==> config.mk <==
export PLATFORM = ihp-sg13g2
export DESIGN_NAME = dep_matrix_scheduler
export DESIGN_NICKNAME = d
export VERILOG_FILES = /design/src/rtl/dep_matrix_scheduler_pkg.sv /design/src/rtl/sched_age_select.sv /design/src/rtl/dep_matrix_scheduler.sv
export SDC_FILE = /design/constraint.sdc
export NUM_CORES = 1
export LEC_CHECK = 0
export ABC_AREA = 1
export BUFFER_PORTS_ARGS = -buffer_cell sg13g2_buf_2
export CORE_ASPECT_RATIO = 1.1
export CORE_UTILIZATION = 45
export DETAILED_ROUTE_END_ITERATION = 7
export PLACE_DENSITY = 0.67
export SYNTH_ARGS = -nofsm -noshare
export SYNTH_HDL_FRONTEND = slang
export SYNTH_SLANG_ARGS = --single-unit
==> constraint.sdc <==
create_clock -name clk -period 3.3 [get_ports clk]
set_input_delay 0.165 -clock clk [delete_from_list [all_inputs] [get_ports clk]]
set_output_delay 0.165 -clock clk [all_outputs]
set_load 0.02 [all_outputs]
==> src/rtl/dep_matrix_scheduler_pkg.sv <==
// rtl/dep_matrix_scheduler_pkg.sv - shared types and helpers for the dependency-matrix scheduler
// Purpose: entry state encoding and the k-th free entry finder used for allocation.
// Ports: none (package).
package dep_matrix_scheduler_pkg;

   // Widest entry vector the allocation helper can scan; narrower callers zero-extend.
   localparam int MAX_ENTRIES = 64;

   typedef enum logic [1:0] {
      FREE   = 2'd0,
      WAIT   = 2'd1,
      ISSUED = 2'd2
   } sched_state_t;

   // Index of the k-th (0-based) lowest set bit of vec; 0 when fewer than k+1 bits are set.
   function automatic int unsigned kth_set_idx(input logic [MAX_ENTRIES-1:0] vec,
                                               input int unsigned k);
      int unsigned seen;
      int unsigned idx;
      logic        found;
      seen  = 0;
      idx   = 0;
      found = 1'b0;
      for (int i = 0; i < MAX_ENTRIES; i++) begin
         if (vec[i] && !found) begin
            if (seen == k) begin
               idx   = unsigned'(i);
               found = 1'b1;
            end
            seen++;
         end
      end
      return idx;
   endfunction

endpackage

==> src/rtl/sched_age_select.sv <==
// rtl/sched_age_select.sv - combinational oldest-ready picker driven by an age matrix
// Purpose: picks the ready entry that has no older ready entry.
// Ports: ready_i (ready vector), older_i (row i = entries older than i),
//        valid_o (any entry ready), idx_o (selected entry, 0 when none).
module sched_age_select #(
   parameter int  N     = 8,
   localparam int IDX_W = $clog2(N)
) (
   input  logic [N-1:0]        ready_i,
   input  logic [N-1:0][N-1:0] older_i,
   output logic                valid_o,
   output logic [IDX_W-1:0]    idx_o
);

   always_comb begin
      valid_o = 1'b0;
      idx_o   = '0;
      // The age matrix is a strict order over live entries, so at most one match.
      for (int i = 0; i < N; i++) begin
         if (ready_i[i] && ((older_i[i] & ready_i) == '0)) begin
            valid_o = 1'b1;
            idx_o   = IDX_W'(i);
         end
      end
   end

endmodule

==> src/rtl/dep_matrix_scheduler.sv <==
// rtl/dep_matrix_scheduler.sv - wakeup/select scheduler for one FU issue port
// Purpose: allocates up to DISPATCH_W entries per cycle, tracks producer dependencies in an
//          entry-indexed matrix, issues the oldest ready entry and wakes dependants
//          WAKEUP_LAT cycles after issue acceptance.
// Ports: clk, rst_n (async active-low), flush (sync kill of all entries),
//        disp_valid/disp_deps (dispatch requests), disp_ready/alloc_idx (allocation),
//        issue_valid/issue_idx/issue_ready (issue handshake), wakeup_vec (columns cleared
//        at the coming edge), free_count (number of FREE entries).
module dep_matrix_scheduler
   import dep_matrix_scheduler_pkg::*;
#(
   parameter int  NUM_ENTRIES = 8,
   parameter int  DISPATCH_W  = 2,
   parameter int  WAKEUP_LAT  = 1,
   localparam int IDX_W       = $clog2(NUM_ENTRIES)
) (
   input  logic                                   clk,
   input  logic                                   rst_n,
   input  logic                                   flush,
   input  logic [DISPATCH_W-1:0]                  disp_valid,
   input  logic [DISPATCH_W-1:0][NUM_ENTRIES-1:0] disp_deps,
   output logic [DISPATCH_W-1:0]                  disp_ready,
   output logic [DISPATCH_W-1:0][IDX_W-1:0]       alloc_idx,
   output logic                                   issue_valid,
   output logic [IDX_W-1:0]                       issue_idx,
   input  logic                                   issue_ready,
   output logic [NUM_ENTRIES-1:0]                 wakeup_vec,
   output logic [IDX_W:0]                         free_count
);

   localparam int CNT_W = (WAKEUP_LAT > 1) ? $clog2(WAKEUP_LAT) : 1;

   sched_state_t                           state_q [NUM_ENTRIES];
   sched_state_t                           state_d [NUM_ENTRIES];
   logic [NUM_ENTRIES-1:0][NUM_ENTRIES-1:0] dep_q, dep_d;
   logic [NUM_ENTRIES-1:0][NUM_ENTRIES-1:0] older_q, older_d;

   logic [NUM_ENTRIES-1:0] free_vec;
   logic [NUM_ENTRIES-1:0] live_vec;
   logic [NUM_ENTRIES-1:0] ready_vec;
   logic [NUM_ENTRIES-1:0] wake_vec;
   logic [DISPATCH_W-1:0]  disp_acc;
   logic                   issue_fire;

   always_comb begin
      free_vec   = '0;
      ready_vec  = '0;
      free_count = '0;
      for (int i = 0; i < NUM_ENTRIES; i++) begin
         free_vec[i]  = (state_q[i] == FREE);
         ready_vec[i] = (state_q[i] == WAIT) && (dep_q[i] == '0);
         free_count   = free_count + (IDX_W+1)'(free_vec[i]);
      end
      live_vec = ~free_vec;
   end

   always_comb begin
      alloc_idx  = '0;
      disp_ready = '0;
      for (int k = 0; k < DISPATCH_W; k++) begin
         alloc_idx[k]  = IDX_W'(kth_set_idx(MAX_ENTRIES'(free_vec), unsigned'(k)));
         disp_ready[k] = (free_count > (IDX_W+1)'(k));
      end
   end

   sched_age_select #(.N(NUM_ENTRIES)) u_age_select (
      .ready_i (ready_vec),
      .older_i (older_q),
      .valid_o (issue_valid),
      .idx_o   (issue_idx)
   );

   assign issue_fire = issue_valid & issue_ready;
   assign disp_acc   = disp_valid & disp_ready;
   assign wakeup_vec = wake_vec;

   // Per-entry wakeup counters: loaded on issue, wake when they reach zero while ISSUED.
   for (genvar g = 0; g < NUM_ENTRIES; g++) begin : g_wake_cnt
      logic [CNT_W-1:0] cnt_q, cnt_d;

      assign wake_vec[g] = (state_q[g] == ISSUED) && (cnt_q == '0);

      always_comb begin
         cnt_d = cnt_q;
         if (issue_fire && (issue_idx == IDX_W'(g))) begin
            cnt_d = CNT_W'(WAKEUP_LAT - 1);
         end else if ((state_q[g] == ISSUED) && (cnt_q != '0)) begin
            cnt_d = cnt_q - 1'b1;
         end
      end

      always_ff @(posedge clk or negedge rst_n) begin
         if (!rst_n) begin
            cnt_q <= '0;
         end else if (flush) begin
            cnt_q <= '0;
         end else begin
            cnt_q <= cnt_d;
         end
      end
   end

   always_comb begin : p_next
      logic [NUM_ENTRIES-1:0] alloc_mask;
      state_d    = state_q;
      dep_d      = dep_q;
      older_d    = older_q;
      alloc_mask = '0;

      // Wakeups: clear the producer column everywhere and release the entry.
      for (int i = 0; i < NUM_ENTRIES; i++) begin
         dep_d[i]   = dep_q[i] & ~wake_vec;
         older_d[i] = older_q[i] & ~wake_vec;
         if (wake_vec[i]) begin
            state_d[i] = FREE;
            dep_d[i]   = '0;
            older_d[i] = '0;
         end
      end

      if (issue_fire) begin
         state_d[issue_idx] = ISSUED;
      end

      // Lower slots are older than higher slots in the same dispatch group, and may be
      // named as producers; entries waking at this edge are already resolved.
      for (int k = 0; k < DISPATCH_W; k++) begin
         if (disp_acc[k]) begin
            state_d[alloc_idx[k]] = WAIT;
            dep_d[alloc_idx[k]]   = disp_deps[k] & (live_vec | alloc_mask) & ~wake_vec;
            older_d[alloc_idx[k]] = (live_vec | alloc_mask) & ~wake_vec;
            alloc_mask[alloc_idx[k]] = 1'b1;
         end
      end
   end

   always_ff @(posedge clk or negedge rst_n) begin
      if (!rst_n) begin
         for (int i = 0; i < NUM_ENTRIES; i++) begin
            state_q[i] <= FREE;
         end
         dep_q   <= '0;
         older_q <= '0;
      end else if (flush) begin
         for (int i = 0; i < NUM_ENTRIES; i++) begin
            state_q[i] <= FREE;
         end
         dep_q   <= '0;
         older_q <= '0;
      end else begin
         state_q <= state_d;
         dep_q   <= dep_d;
         older_q <= older_d;
      end
   end

endmodule

==> ihp-sg13g2_excerpts/config.mk <==
# From ihp-sg13g2/config.mk (excerpt)
# A value set with ?= is a default, which the design's own settings replace.
export DONT_USE_CELLS += \
sg13g2_lgcp_1 \
sg13g2_sighold \
sg13g2_slgcp_1 \
sg13g2_dfrbp_2
export IO_PLACER_V ?= Metal2
export IO_PLACER_H ?= Metal3
export MIN_ROUTING_LAYER    ?= Metal2
export MAX_ROUTING_LAYER    ?= Metal5
==> ihp-sg13g2_excerpts/tech.lef <==
# From ihp-sg13g2/lef/sg13g2_tech.lef (excerpt)
LAYER Metal2
  TYPE ROUTING ;
  DIRECTION VERTICAL ;
  PITCH 0.48 ;
  WIDTH 0.20 ;
END Metal2
LAYER Metal3
  TYPE ROUTING ;
  DIRECTION HORIZONTAL ;
  PITCH 0.42 ;
  WIDTH 0.20 ;
END Metal3
LAYER Metal4
  TYPE ROUTING ;
  DIRECTION VERTICAL ;
  PITCH 0.48 ;
  WIDTH 0.20 ;
END Metal4
LAYER Metal5
  TYPE ROUTING ;
  DIRECTION HORIZONTAL ;
  PITCH 0.42 ;
  WIDTH 0.20 ;
END Metal5
# From ihp-sg13g2/lef/sg13g2_stdcell.lef (excerpt)
SITE CoreSite
  CLASS CORE ;
  SIZE 0.48 BY 3.78 ;
END CoreSite
==> ihp-sg13g2_excerpts/setRC.tcl <==
# From ihp-sg13g2/setRC.tcl (excerpt)
# kohm/um and pF/um, for estimates until the routed wires are extracted.
set_layer_rc -layer Metal2 -resistance 2.53519E-03 -capacitance 1.69121E-04
set_layer_rc -layer Metal3 -resistance 1.54329E-03 -capacitance 1.82832E-04
set_layer_rc -layer Metal4 -resistance 6.31424E-04 -capacitance 1.66454E-04
set_layer_rc -layer Metal5 -resistance 6.84051E-04 -capacitance 8.57431E-05
set_wire_rc -signal -resistance 2.07259E-03 -capacitance 1.73072E-04
set_wire_rc -clock -resistance 2.48603E-03 -capacitance 1.44812E-04
==> ihp-sg13g2_excerpts/cells.lib <==
/* Parts of the Liberty data used for synthesis and timing (excerpt, values as in the source). It
   holds, for a selection of cell families, the type with the most instances after synthesis of the
   first run. It also covers part of the worst setup path after synthesis of the first run. Delay
   tables are given for some arcs of that path. Other cells, attributes and tables are omitted. */
/* ihp-sg13g2/lib/sg13g2_stdcell_typ_1p20V_25C.lib */
library (sg13g2_stdcell_typ_1p20V_25C) {
  delay_model : table_lookup;
  capacitive_load_unit (1,pf);
  leakage_power_unit : "1pW";
  time_unit : "1ns";
  voltage_unit : "1V";
  nom_temperature : 25;
  nom_voltage : 1.2;
  operating_conditions (sg13g2_stdcell_typ_1p20V_25C) {
    process : 1;
    temperature : 25;
    voltage : 1.2;
  }
  lu_table_template (TIMING_DELAY_7x7ds1) {
    variable_1 : input_net_transition;
    variable_2 : total_output_net_capacitance;
  }
  cell (sg13g2_buf_1) {
    area : 7.2576;
    cell_leakage_power : 110.317;
    pin (X) {
      direction : "output";
      function : "A";
      max_capacitance : 0.3;
    }
    pin (A) {
      direction : "input";
      capacitance : 0.00226339;
      rise_capacitance : 0.00229273;
      fall_capacitance : 0.00223405;
    }
  }
  cell (sg13g2_buf_4) {
    area : 14.5152;
    pin (X) {
      direction : "output";
      function : "A";
      max_capacitance : 1.2;
      timing () {
        related_pin : "A";
        timing_sense : positive_unate;
        timing_type : combinational;
        cell_rise (TIMING_DELAY_7x7ds1) {
          index_1 ("0.0186, 0.0966, 0.174, 0.3294, 0.6408, 1.263, 2.5074");
          index_2 ("0.001, 0.0936, 0.156, 0.2592, 0.432, 0.72, 1.2");
          values ( \
            "0.0708627, 0.146472, 0.190494, 0.262318, 0.382614, 0.582578, 0.915767", \
            "0.112562, 0.189354, 0.233147, 0.305124, 0.425221, 0.625319, 0.958699", \
            "0.142069, 0.221334, 0.264958, 0.336668, 0.456993, 0.657009, 0.989728", \
            "0.186016, 0.270647, 0.313167, 0.384914, 0.504516, 0.704125, 1.03711", \
            "0.250398, 0.343617, 0.387176, 0.458528, 0.576566, 0.774763, 1.10751", \
            "0.343592, 0.452729, 0.497676, 0.567669, 0.685707, 0.882699, 1.21466", \
            "0.476174, 0.609273, 0.659483, 0.731131, 0.84833, 1.04444, 1.3752" \
          );
        }
      }
    }
    pin (A) {
      direction : "input";
      capacitance : 0.00370215;
      rise_capacitance : 0.0038592;
      fall_capacitance : 0.00354511;
    }
  }
  cell (sg13g2_dfrbpq_1) {
    area : 48.9888;
    cell_leakage_power : 510.516;
    pin (Q) {
      direction : "output";
      function : "IQ";
      max_capacitance : 0.3;
    }
    pin (CLK) {
      direction : "input";
      capacitance : 0.00276968;
      rise_capacitance : 0.00296935;
      fall_capacitance : 0.00253673;
    }
    pin (D) {
      direction : "input";
      capacitance : 0.00141962;
      rise_capacitance : 0.00140953;
      fall_capacitance : 0.00142972;
    }
    pin (RESET_B) {
      direction : "input";
      capacitance : 0.00508666;
      rise_capacitance : 0.00509659;
      fall_capacitance : 0.00507838;
    }
    ff (IQ,IQN) {
      clear : "RESET_B'";
      clocked_on : "CLK";
      next_state : "D";
    }
  }
  cell (sg13g2_inv_1) {
    area : 5.4432;
    cell_leakage_power : 63.0032;
    pin (Y) {
      direction : "output";
      function : "!(A)";
      max_capacitance : 0.3;
    }
    pin (A) {
      direction : "input";
      capacitance : 0.00286745;
      rise_capacitance : 0.0029192;
      fall_capacitance : 0.00281571;
    }
  }
  cell (sg13g2_nand2_1) {
    area : 7.2576;
    cell_leakage_power : 81.2456;
    pin (Y) {
      direction : "output";
      function : "!(A*B)";
      max_capacitance : 0.3;
    }
    pin (A) {
      direction : "input";
      capacitance : 0.00288593;
      rise_capacitance : 0.00292764;
      fall_capacitance : 0.00284422;
    }
    pin (B) {
      direction : "input";
      capacitance : 0.00297812;
      rise_capacitance : 0.00309603;
      fall_capacitance : 0.0028602;
    }
  }
  cell (sg13g2_nand2_2) {
    area : 10.8864;
    pin (Y) {
      direction : "output";
      function : "!(A*B)";
      max_capacitance : 0.6;
      timing () {
        related_pin : "B";
        timing_sense : negative_unate;
        timing_type : combinational;
        cell_rise (TIMING_DELAY_7x7ds1) {
          index_1 ("0.0186, 0.0966, 0.174, 0.3294, 0.6408, 1.263, 2.5074");
          index_2 ("0.001, 0.0468, 0.078, 0.1296, 0.216, 0.36, 0.6");
          values ( \
            "0.0246127, 0.0903247, 0.133784, 0.205462, 0.325464, 0.525477, 0.858124", \
            "0.0487727, 0.133504, 0.17829, 0.250165, 0.370137, 0.570481, 0.902809", \
            "0.0611994, 0.168046, 0.21761, 0.292105, 0.412426, 0.612261, 0.945095", \
            "0.0776601, 0.22231, 0.28416, 0.370306, 0.49817, 0.700453, 1.03333", \
            "0.0970966, 0.301209, 0.384331, 0.496352, 0.649772, 0.871069, 1.21215", \
            "0.117837, 0.402762, 0.52099, 0.672913, 0.87744, 1.15228, 1.53852", \
            "0.135257, 0.528177, 0.697817, 0.918504, 1.20165, 1.57283, 2.06489" \
          );
        }
      }
    }
    pin (A) {
      direction : "input";
      capacitance : 0.00559162;
      rise_capacitance : 0.00568422;
      fall_capacitance : 0.00549903;
    }
    pin (B) {
      direction : "input";
      capacitance : 0.00571313;
      rise_capacitance : 0.00595231;
      fall_capacitance : 0.00547395;
    }
  }
  cell (sg13g2_nor2_1) {
    area : 7.2576;
    cell_leakage_power : 82.9235;
    pin (Y) {
      direction : "output";
      function : "!(A+B)";
      max_capacitance : 0.3;
    }
    pin (A) {
      direction : "input";
      capacitance : 0.00304068;
      rise_capacitance : 0.00301218;
      fall_capacitance : 0.00306918;
    }
    pin (B) {
      direction : "input";
      capacitance : 0.00291906;
      rise_capacitance : 0.00299277;
      fall_capacitance : 0.00284534;
    }
  }
}
Cells and area after synthesis of the first run, for the excerpt's cell types

Cells by type:

| library cell                  | number | area (um^2) |
|---|---|---|
| nor2_1                        | 260    | 1887.0 |
| nand2_1                       | 243    | 1763.6 |
| dfrbpq_1                      | 152    | 7446.3 |
| inv_1                         | 144    | 783.8 |
| buf_1                         | 52     | 377.4 |
| nand2_2                       | 31     | 337.5 |
| buf_4                         | 12     | 174.2 |
| types not in the excerpt (22) | 596    | 5925.1 |
| all cells                     | 1490   | 18694.9 |

Worst setup path after synthesis of the first run, arc by arc

No wires, ideal clock.

Path type: flip-flop to flip-flop
Launch clock arrival: 0.0000 ns

Arc by arc:

| library cell | timing arc | transitions | slew at the input (ns) | fanout | load capacitance (pF) | arc delay (ns) |
|---|---|---|---|---|---|---|
| dfrbpq_1     | CLK->Q     | rise->fall  | 0.0000                 | 4      | 0.0136                | 0.1762 |
| nor2_2       | B->Y       | fall->rise  | 0.0507                 | 3      | 0.0145                | 0.0839 |
| nand2_2      | A->Y       | rise->fall  | 0.0812                 | 6      | 0.0228                | 0.1004 |
| nand2_2      | B->Y       | fall->rise  | 0.0866                 | 4      | 0.0179                | 0.0760 |
| nand2_1      | A->Y       | rise->fall  | 0.0608                 | 2      | 0.0057                | 0.0642 |
| nand3_1      | A->Y       | fall->rise  | 0.0582                 | 2      | 0.0062                | 0.0548 |
| nand3_1      | B->Y       | rise->fall  | 0.0549                 | 3      | 0.0082                | 0.1104 |
| and2_1       | A->X       | fall->fall  | 0.0974                 | 2      | 0.0079                | 0.1079 |
| xnor2_1      | B->Y       | fall->fall  | 0.0372                 | 2      | 0.0086                | 0.1107 |
| xnor2_1      | A->Y       | fall->fall  | 0.0729                 | 2      | 0.0083                | 0.1275 |
| nor2_2       | B->Y       | fall->rise  | 0.0745                 | 3      | 0.0116                | 0.0826 |
| nand3_1      | A->Y       | rise->fall  | 0.0737                 | 1      | 0.0084                | 0.1098 |
| buf_8        | A->X       | fall->fall  | 0.1000                 | 9      | 0.0263                | 0.1104 |
| nand3_1      | A->Y       | fall->rise  | 0.0281                 | 1      | 0.0087                | 0.0513 |
| buf_8        | A->X       | rise->rise  | 0.0621                 | 8      | 0.0278                | 0.0875 |
| buf_4        | A->X       | rise->rise  | 0.0292                 | 10     | 0.0329                | 0.1026 |
| nand2_1      | A->Y       | rise->fall  | 0.0498                 | 1      | 0.0028                | 0.0476 |
| nand3_1      | A->Y       | fall->rise  | 0.0378                 | 1      | 0.0029                | 0.0373 |
| nand2_1      | A->Y       | rise->fall  | 0.0420                 | 1      | 0.0028                | 0.0452 |
| nor2_1       | B->Y       | fall->rise  | 0.0425                 | 1      | 0.0014                | 0.0449 |

Arrival time: 1.7311 ns
Required time: 3.1792 ns
Path slack: 1.4482 ns

==> impl_metrics.py, run 1 <==
metrics = {
    "status": {
        "status": "finished, violations left",
        "violations": "fanout limit",
    },
    "global_routing": {
        "grt.total_usage_pct": 12.8,
        "first_global_vias": 10700,
        "grt_pass1_wl_mm": 80.8,
        "antenna_found_initial": 0,
        "busiest_layer": "Metal2",
        "metal4_usage_pct": 1.74,
        "grt_use_metal3_pct": 20.7,
        "grt-ovfl-total": 0,
        "metal2_usage_pct": 29.6,
        "grt_max_degree": 17,
    },
    "timing": {
        "slew_violations": 0,
        "final-setup-viol-count": 0,
        "relSlewSlack_pct": 74.5,
        "finClkSkew_ps": 17.5,
        "drv_fanout": 1,
        "setup_tns_ps": 0,
        "period_share_pct": 87.9,
        "tightest_slew_ps": 639,
        "fmax_ghz": 0.345,
        "grt_setup_unrepaired": "no",
        "fin_crit_ps": 2900,
        "hold_viol": 0,
    },
    "routing": {
        "dr_wl_metal4_mm": 5.62,
        "routed_wl_mm": 55.3,
        "drt_iter0_drc": 1043,
        "vias_per_cell": 6.89,
        "dr_total_vias": 11400,
        "drt_pass1_iterations": 5,
        "wl_per_cell_um": 33.5,
        "routedLengthmetal2_mm": 24.4,
        "wl_metal3_mm": 25.0,
        "ant_nets": 0,
        "drc": 0,
    },
    "clock_tree": {
        "cts_resized": 0,
        "clock-sinks": 152,
        "clock-root-buffer": "buf_8",
        "cts.clk_slew.worst_paths_ps": 30,
        "h-tree-depth": 5,
        "cts_buffer_depth": 3,
        "cts_tree": "built",
        "clk_latency_ps": 380,
        "cts_setup_buffers": 0,
        "cts_buffers": 49,
        "cts_hold_buf": 2,
    },
    "power_and_ir_drop": {
        "p_leak_nw": 1340,
        "p_per_area_mw_per_mm2": 467,
        "ir_worst_vdd_uv": 8310,
    },
    "floorplan": {
        "io_pins": 46,
        "initial_core_util_pct": 45.5,
        "dieWidth_um": 229,
        "core-area_mm2": 0.0410,
        "die_h_um": 249,
        "rows": 56,
        "well_tap_count": 0,
        "die_area_mm2": 0.0571,
    },
    "setup_path": {
        "r2r-start": "state_q[15]",
        "crit_slowest_cell": "nand3_1",
        "start_kind": "register",
        "cpPeakStageDelay_ps": 360,
        "crit_path_start": "state_q[15]",
        "crit_arrival_ps": 2730,
        "crit_fanout": 8,
        "cp-end-kind": "output port",
        "crit_chain": "nor2_2 > nand2_2 > nand2_2 > nand2_1 > nand3_1 > nand3_1 > and2_1 > xnor2_1 > xnor2_1 > nor2_2 > nand3_1 > buf_1 > buf_1 > buf_1 > buf_2",
        "required_ps": 3130,
        "critical_path_class": "reg2out",
    },
    "final_layout": {
        "design_area_mm2": 0.0208,
        "final_cells": 1651,
        "multiInputGateArea_mm2": 0.00934,
        "nets": 1667,
        "drive_gt1_share_pct": 9.87,
        "seq_area_mm2": 0.00745,
        "area_growth_pct": 11.3,
        "diodes": 0,
        "utilization_pct": 50.7,
        "fillers": 2531,
    },
    "logic_synthesis": {
        "syn_area_mm2": 0.0187,
        "ys_ff_latch": 152,
        "yosys-top-cells-count": "260 x nor2_1, 243 x nand2_1, 152 x dfrbpq_1",
        "yosysUniqueCellTypes": 29,
        "ys_warn_count": 1,
        "yosysTopAreaCell": "dfrbpq_1",
        "synth_area_leaders": "dfrbpq_1 40%, nor2_1 10%, nand2_1 9.4%",
        "synth_most_common_cell": "nor2_1",
        "ys.flop_type": "dfrbpq_1",
        "synth_cells": 1490,
        "syn_nets": 1512,
        "synth.top_cell.area_share_pct": 39.8,
        "synth_area_per_cell_um2": 12.5,
        "yosysSeqAreaShare_pct": 39.8,
    },
    "min_path": {
        "min_path_type": "in2reg",
        "hp-start": "disp_deps[8]",
    },
    "placed_design": {
        "dp.cells": 1589,
        "placed_area_mm2": 0.0192,
        "numPortBuffers": 45,
        "place.gp.congestion": 0.571,
        "dp_hpwl_mm": 43.0,
    },
    "flow_run": {
        "maxCapViolCount": 0,
    },
}
stage by stage:
stage / hold slack (ps) / worst slack [ps] / power (W)
final: 33.6 / 400 / 0.00972
after floorplan: 257 / 1450 / 0.00616
after detailed placement: 273 / 555 / 0.00751
after global placement: 270 / 624 / 0.00748
after global routing: 10.7 / 77.6 / 0.0102
after CTS: 1.92 / 424 / 0.00962
logic make-up (layout without fill, tap and decap cells):
family / Yosys count / in the layout / share of synthesized area [%]
AO/OA/AOI/OAI: 105 / 105 / 5.42
XOR/XNOR: 2 / 2 / 0.155
buffers and inverters: 254 / 415 / 10.2
flip-flops: 152 / 152 / 39.8
AND/OR/NAND/NOR: 977 / 977 / 44.4
final cells by class:
class	instances	share of cell area (%)
Inverter	160	4.39
Clock inverter	8	0.209
Sequential cell	152	35.8
Multi-Input combinational cell	1084	44.9
Clock buffer	49	7.23
Timing Repair Buffer	198	7.52
layer usage:
layer / up-vias / part of all wire (%)
Metal1: 5321 / -
Metal2: 5343 / 44
Metal3: 669 / 45
Metal4: 38 / 10
Metal5: - / 0.54
sequential cells by signal, indices dropped and copies added, names as in the netlist:
signal / count
state_q: 16
g_wake_cnt.cnt_q: 8
older_q: 64
dep_q: 64
worst max-delay path: cells and delay by family, from the launching register on:
kind	cells	cell delay, ps
simple gates	9	1170
buf+inv	4	710
xor+xnor	2	260
flops	1	200
where the power goes:
group          total [W]  switching (W)  internal (W)
Combinational    0.00427        0.00294       0.00134
Sequential       0.00334       0.000168       0.00317
Clock            0.00211       0.000664       0.00144
Total            0.00972        0.00377       0.00595
path summary, 6_finish.rpt:
| check | to | slack [ps] | cells after the start |
|---|---|---|---|
| worst max-delay path | disp_ready[0] | 400 | 15 |
| worst min-delay path | dep_q[56] | 30 | 5 |
| max in group asynchronous | dep_q[12] | 1810 | 6 |
| worst max register to register | dep_q[49] | 470 | 19 |
| min in group asynchronous | state_q[1] | 380 | 2 |
| worst min register to register | g_wake_cnt[2].cnt_q | 280 | 2 |
cells in the final DEF, fill, tap and decap left out, types with 5 or more instances in the layout:
master | netlist | layout
nand4_1 | 97 | 97
buf_8 | 12 | 33
nor2_2 | 15 | 15
nand2b_1 | 25 | 25
and2_1 | 22 | 22
inv_1 | 144 | 152
o21ai_1 | 45 | 45
nand3_1 | 136 | 136
dfrbpq_1 | 152 | 152
dlygate4sd3_1 | 0 | 5
buf_1 | 52 | 147
inv_2 | 12 | 12
nand2_1 | 243 | 243
a22oi_1 | 19 | 19
nor2_1 | 260 | 260
a21oi_1 | 36 | 36
buf_16 | 0 | 16
nor3_1 | 78 | 78
buf_2 | 18 | 46
nor4_1 | 27 | 27
nand2_2 | 31 | 31
nor2b_1 | 36 | 36
(Power assumes the default switching activity.)
==> inputs of run 2 (changes only) <==
BUFFER_PORTS_ARGS = -buffer_cell sg13g2_buf_1   (was -buffer_cell sg13g2_buf_2)
SETUP_SLACK_MARGIN = 0.5   (was not set)
==> impl_metrics.py, run 2 (synthesized netlist as in run 1, its figures left out) <==
metrics = {
    "setup_path": {
        "cpPeakStageDelay_ps": 280,
        "crit_fanout": 7,
        "worst_r2r_path_depth": 13,
        "worst_r2r_endpoint": "state_q[8]",
        "critical_path_class": "reg2out",
        "cp-end-kind": "output port",
        "crit_family": "simple AND/OR/NAND/NOR gates",
        "rrSetupSlack_ps": 690,
        "crit_path_start": "dep_q[29]",
        "start_kind": "register",
        "crit_slowest_cell": "nand4_1",
        "crit_chain": "nor2_1 > nand3_1 > nor3_1 > nand2_1 > inv_1 > nand2_1 > a21oi_1 > nand4_1 > a21oi_1 > nand2b_1 > nand2_1 > inv_1 > buf_1",
        "required_ps": 3130,
        "r2r-start": "dep_q[54]",
        "path_buf_inv": 3,
        "crit_arrival_ps": 2610,
        "cp_common_cell": "nand2_1",
    },
    "global_routing": {
        "first_global_vias": 10700,
        "grt_pass1_wl_mm": 81.6,
        "grt_max_degree": 17,
        "grt.total_usage_pct": 12.9,
        "antenna_found_initial": 0,
        "grt-ovfl-total": 0,
    },
    "flow_run": {
        "maxCapViolCount": 0,
    },
    "power_and_ir_drop": {
        "p_sw_share_pct": 39.0,
        "p_leak_nw": 1340,
        "ir_worst_vdd_uv": 17400,
        "combPwrFrac_pct": 43.8,
        "p_clk_share_pct": 21.9,
        "seq_power_share_pct": 34.4,
        "total_power_w": 0.00974,
        "p_per_area_mw_per_mm2": 468,
        "power_switching_w": 0.00380,
        "p_int_w": 0.00594,
    },
    "floorplan": {
        "core-area_mm2": 0.0410,
        "rows": 56,
        "io_pins": 46,
        "die_area_mm2": 0.0571,
        "initial_core_util_pct": 45.5,
        "dieWidth_um": 229,
        "well_tap_count": 0,
        "die_h_um": 249,
    },
    "timing": {
        "period_share_pct": 84.0,
        "relSlewSlack_pct": 77.3,
        "setup_tns_ps": 0,
        "grt_setup_unrepaired": "yes",
        "fin_crit_ps": 2770,
        "hold_viol": 0,
        "slew_violations": 0,
        "final-setup-viol-count": 0,
        "fmax_ghz": 0.361,
        "finClkSkew_ps": 16.6,
        "drv_fanout": 1,
        "tightest_slew_ps": 570,
    },
    "final_layout": {
        "fillers": 2534,
        "mostFrequentLayoutCells": "258 x nor2_1, 243 x nand2_1, 194 x buf_1",
        "drive_gt1_share_pct": 7.85,
        "diodes": 0,
        "largestRegisters": "dep_q: 64 flops, older_q: 64 flops, state_q: 16 flops",
        "mostFrequentLayoutCell": "nor2_1",
        "nets": 1673,
        "area_growth_pct": 11.3,
    },
    "clock_tree": {
        "clock-sinks": 152,
        "cts_buffer_depth": 3,
        "cts.clk_slew.worst_paths_ps": 30,
        "cts_buffers": 49,
        "clk_latency_ps": 380,
        "clock-root-buffer": "buf_8",
        "h-tree-depth": 5,
        "cts_tree": "built",
        "cts_hold_buf": 0,
    },
    "routing": {
        "vias_per_cell": 6.93,
        "drc": 0,
        "ant_nets": 0,
        "drt_iter0_drc": 1159,
        "wl_per_cell_um": 33.6,
        "dr_total_vias": 11500,
        "routed_wl_mm": 55.7,
        "drt_pass1_iterations": 5,
    },
    "placed_design": {
        "dp_hpwl_mm": 43.0,
        "numPortBuffers": 45,
        "place.gp.congestion": 0.576,
    },
    "min_path": {
        "whs_endpoint": "dep_q[62]",
        "min_path_type": "in2reg",
        "hp-start": "disp_deps[14]",
        "hold-path-cell-count": 5,
    },
    "status": {
        "violations": "fanout limit",
        "status": "finished, violations left",
    },
}
==> run 2: cell count changes in the layout (fill, tap and decap cells not counted) <==
cell / previous run / this run
nor4_1: 27 / 26
nor2_1: 260 / 258
buf_1: 147 / 194
buf_8: 33 / 35
nor4_2: 0 / 1
dlygate4sd3_1: 5 / 0
nor2_2: 15 / 17
buf_2: 46 / 5
buf_4: 0 / 3
==> run 2: timing repair <==
| item | in CTS | in global routing |
|---|---|---|
| setup buffers | 0 | 13 |
| resized for setup | 1 | 2 |
| endpoints found under the hold margin | 0 | 0 |
| pin swaps | 0 | 3 |
| endpoints found under the setup margin | 1 | 112 |
==> run 2: how the worst max path moves through the flow <==
stage,depth (start not counted),end,slack [ps]
3_3_place_gp,15,state_q[12],720
5_1_grt,13,issue_idx[0],290
4_1_cts,14,issue_idx[0],510
2_1_floorplan,19,dep_q[21],1450
3_5_place_dp,20,dep_q[55],660
6_report,13,issue_idx[0],530
==> run 2: cell type report <==
type | count | area, um^2 | share of cell area, %
Clock buffer | 49 | 1500 | 7.23
Timing Repair Buffer | 204 | 1540 | 7.42
Sequential cell | 152 | 7450 | 35.8
Multi-Input combinational cell | 1084 | 9360 | 45.0
Clock inverter | 8 | 43.5 | 0.209
Inverter | 160 | 914 | 4.39
==> run 2: worst reg2reg max path, stage delays in order (launching register included) <==
cell and delay [ps]:
dfrbpq_1 210, nor4_1 280, nand3_1 170, nor2_1 480, a221oi_1 180, nand2_1 150
inv_1 100, nor2b_1 120, nand2_1 170, nor2_1 220, nor2b_1 220, nor2_1 70
nor2_1 70, nor2_1 40
==> run 2: metrics by stage <==
stage / utilization [%] / setup WS (ps) / hold slack (ps) / area (um^2) / std cells
after floorplan: - / 1450 / 257 / 18700 / 1490
after global placement: 46.5 / 723 / 269 / 19100 / 1587
after detailed placement: 46.5 / 655 / 272 / 19100 / 1587
after CTS: 50.3 / 508 / 22.6 / 20600 / 1644
after global routing: 50.7 / 287 / 0.549 / 20800 / 1657
final: 50.7 / 528 / 38.3 / 20800 / 1657
==> run 2: routing by layer <==
| layer | track usage [%] | routed length (um) | vias up |
|---|---|---|---|
| Metal2 | 29.9 | 24400 | 5365 |
| Metal4 | 1.54 | 5920 | 41 |
| Metal3 | 20.9 | 25100 | 728 |
| Metal5 | 0 | 239 | - |
| Metal1 | - | - | 5344 |
==> run 2: power groups by stage <==
stage          sequential, W  clock, W  combinational [W]
2_1_floorplan        0.00330         0            0.00286
3_3_place_gp         0.00335         0            0.00403
3_5_place_dp         0.00336         0            0.00408
4_1_cts              0.00334   0.00212            0.00410
5_1_grt              0.00337   0.00221            0.00465
6_report             0.00335   0.00213            0.00426
==> inputs of run 3 (changes only) <==
ABC_AREA = 0   (was 1)
PLACE_DENSITY = 0.68   (was 0.67)
clock period = 2.6 ns   (was 3.3 ns; I/O delays follow)
==> impl_metrics.py, run 3 <==
metrics = {
    "final_layout": {
        "diodes": 0,
        "largestRegisters": "dep_q: 64 flops, older_q: 64 flops, state_q: 16 flops",
        "drive_gt1_share_pct": 9.35,
        "mostFrequentLayoutCells": "221 x buf_1, 145 x dfrbpq_1, 128 x nor2_1",
        "mostFrequentLayoutCell": "buf_1",
        "fillers": 2127,
        "area_growth_pct": 16.3,
        "design_area_mm2": 0.0196,
        "nets": 1385,
    },
    "logic_synthesis": {
        "yosysSeqAreaShare_pct": 44.3,
        "ys_ff_latch": 152,
        "ys_warn_count": 1,
        "synthXorXnorAreaFrac_pct": 1.04,
        "syn_area_mm2": 0.0168,
        "syn_nets": 1206,
        "yosysTopAreaCell": "dfrbpq_1",
        "synth-simple-area-share_pct": 29.3,
        "synth_area_leaders": "dfrbpq_1 44%, o21ai_1 6.2%, a21oi_1 6.0%",
        "synth_compound_area_share_pct": 17.1,
        "synth_area_per_cell_um2": 14.2,
        "synth_most_common_cell": "dfrbpq_1",
        "synth_mux_area_share_pct": 1.51,
        "yosysUniqueCellTypes": 29,
        "ys.flop_type": "dfrbpq_1",
        "synth_cells": 1184,
        "synth.top_cell.area_share_pct": 44.3,
        "synth_comb_area_leader": "simple AND/OR/NAND/NOR gates",
        "yosys-top-cells-count": "152 x dfrbpq_1, 138 x nor2_1, 115 x o21ai_1",
    },
    "floorplan": {
        "die_area_mm2": 0.0521,
        "initial_core_util_pct": 45.7,
        "dieWidth_um": 219,
        "io_pins": 46,
        "die_h_um": 238,
        "core-area_mm2": 0.0368,
        "well_tap_count": 0,
        "rows": 53,
    },
    "clock_tree": {
        "cts_tree": "built",
        "clock-root-buffer": "buf_8",
        "clk_latency_ps": 380,
        "cts.clk_slew.worst_paths_ps": 30,
        "h-tree-depth": 5,
        "cts_buffers": 49,
        "clock-sinks": 152,
        "cts_buffer_depth": 3,
    },
    "setup_path": {
        "critical_path_class": "reg2out",
        "crit_arrival_ps": 1970,
        "start_kind": "register",
        "worst_r2r_path_depth": 12,
        "required_ps": 2470,
        "cp-end-kind": "output port",
        "crit_fanout": 4,
    },
    "power_and_ir_drop": {
        "p_clk_share_pct": 26.9,
        "combPwrFrac_pct": 36.2,
        "p_per_area_mw_per_mm2": 513,
        "seq_power_share_pct": 37.0,
        "p_sw_share_pct": 34.1,
        "ir_worst_vdd_uv": 9520,
        "p_int_w": 0.00662,
        "power_switching_w": 0.00342,
        "p_leak_nw": 1180,
    },
    "global_routing": {
        "grt_max_degree": 17,
        "antenna_found_initial": 0,
        "grt.total_usage_pct": 12.0,
        "grt_pass1_wl_mm": 71.1,
        "grt-ovfl-total": 0,
        "first_global_vias": 9667,
    },
    "routing": {
        "vias_per_cell": 7.49,
        "routedLengthmetal2_mm": 21.8,
        "drt_pass1_iterations": 5,
        "drt_iter0_drc": 1106,
        "routed_wl_mm": 48.2,
        "dr_total_vias": 10200,
        "dr_wl_metal4_mm": 4.92,
        "top_layer_used": "Metal5",
        "ant_nets": 0,
        "wl_metal3_mm": 21.3,
        "wl_per_cell_um": 35.2,
        "drc": 0,
    },
    "timing": {
        "fmax_ghz": 0.476,
        "tightest_slew_ps": 618,
        "relSlewSlack_pct": 75.3,
        "grt_setup_unrepaired": "yes",
        "slew_violations": 0,
        "period_share_pct": 80.8,
        "final-setup-viol-count": 0,
        "drv_fanout": 1,
        "hold_viol": 0,
        "fin_crit_ps": 2100,
        "finClkSkew_ps": 8.45,
        "setup_tns_ps": 0,
    },
    "flow_run": {
        "maxCapViolCount": 0,
    },
    "placed_design": {
        "numPortBuffers": 45,
        "dp_hpwl_mm": 36.5,
        "place.gp.congestion": 0.546,
        "placed_area_mm2": 0.0173,
    },
    "status": {
        "status": "finished, violations left",
        "violations": "fanout limit",
    },
    "min_path": {
        "min_path_type": "in2reg",
        "hold-path-cell-count": 3,
    },
}
==> run 3: cell families after synthesis <==
family	Yosys count
AOI/OAI and AO/OA	292
xor gates and xnor gates	12
buffers and inverters	157
DFF	152
muxes	14
and+or+nand+nor	557
==> run 3: final cells by class <==
class | instances | area, um^2 | area share [%]
Sequential cell | 152 | 7460 | 38.1
Inverter | 26 | 142 | 0.723
Clock buffer | 49 | 1500 | 7.69
Multi-Input combinational cell | 875 | 8370 | 42.8
Clock inverter | 8 | 43.5 | 0.223
Timing Repair Buffer | 259 | 2040 | 10.4
==> run 3: worst max-delay path, stage by stage (launching register included) <==
cell and delay, ps:
dfrbpq_2 190, nor4_2 250, and4_2 290, buf_2 110
buf_1 70, nand2_1 50, and4_1 120, a22oi_1 110
and3_1 150, nand3_1 130, buf_2 140
==> run 3: metrics by stage <==
step	power, W	util [%]	hold slack (ps)	instances	setup slack (ps)
2_1_floorplan	0.00585	-	227	1184	922
3_3_place_gp	0.00690	46.9	266	1255	418
3_5_place_dp	0.00692	46.9	269	1255	412
4_1_cts	0.00971	52.2	17.0	1340	485
5_1_grt	0.0104	53.1	29.2	1369	364
6_report	0.0100	53.1	33.3	1369	498
==> run 3: power groups by stage <==
| stage | combinational, W | sequential (W) | clock, W |
|---|---|---|---|
| after floorplan | 0.00220 | 0.00365 | 0 |
| after global placement | 0.00319 | 0.00371 | 0 |
| after detailed placement | 0.00320 | 0.00372 | 0 |
| after CTS | 0.00334 | 0.00370 | 0.00268 |
| after global routing | 0.00388 | 0.00372 | 0.00280 |
| final | 0.00363 | 0.00371 | 0.00270 |
==> run 3: layer usage <==
metal,track usage [%],up-vias
Metal1,-,4651
Metal2,28.6,4895
Metal3,19.1,672
Metal4,1.19,30
Metal5,0,-
==> run 3: repair_timing <==
item	in CTS	in global routing
hold buffers	4	0
resized for setup	30	42
pin swaps	14	20
hold endpoints to repair	4	0
cloned	0	0
endpoints found under the setup margin	48	78
setup buffers	24	29
==> run 3: worst paths after layout <==
check | slack, ps | endpoint | from
worst max-delay path | 500 | issue_valid | dep_q[13]
worst min-delay path | 30 | dep_q[8] | disp_deps[8]
worst max register to register | 580 | older_q[7] | state_q[15]
worst min register to register | 270 | dep_q[27] | dep_q[27]
max in group asynchronous | 1760 | dep_q[34] | rst_n
min in group asynchronous | 120 | older_q[33] | rst_n
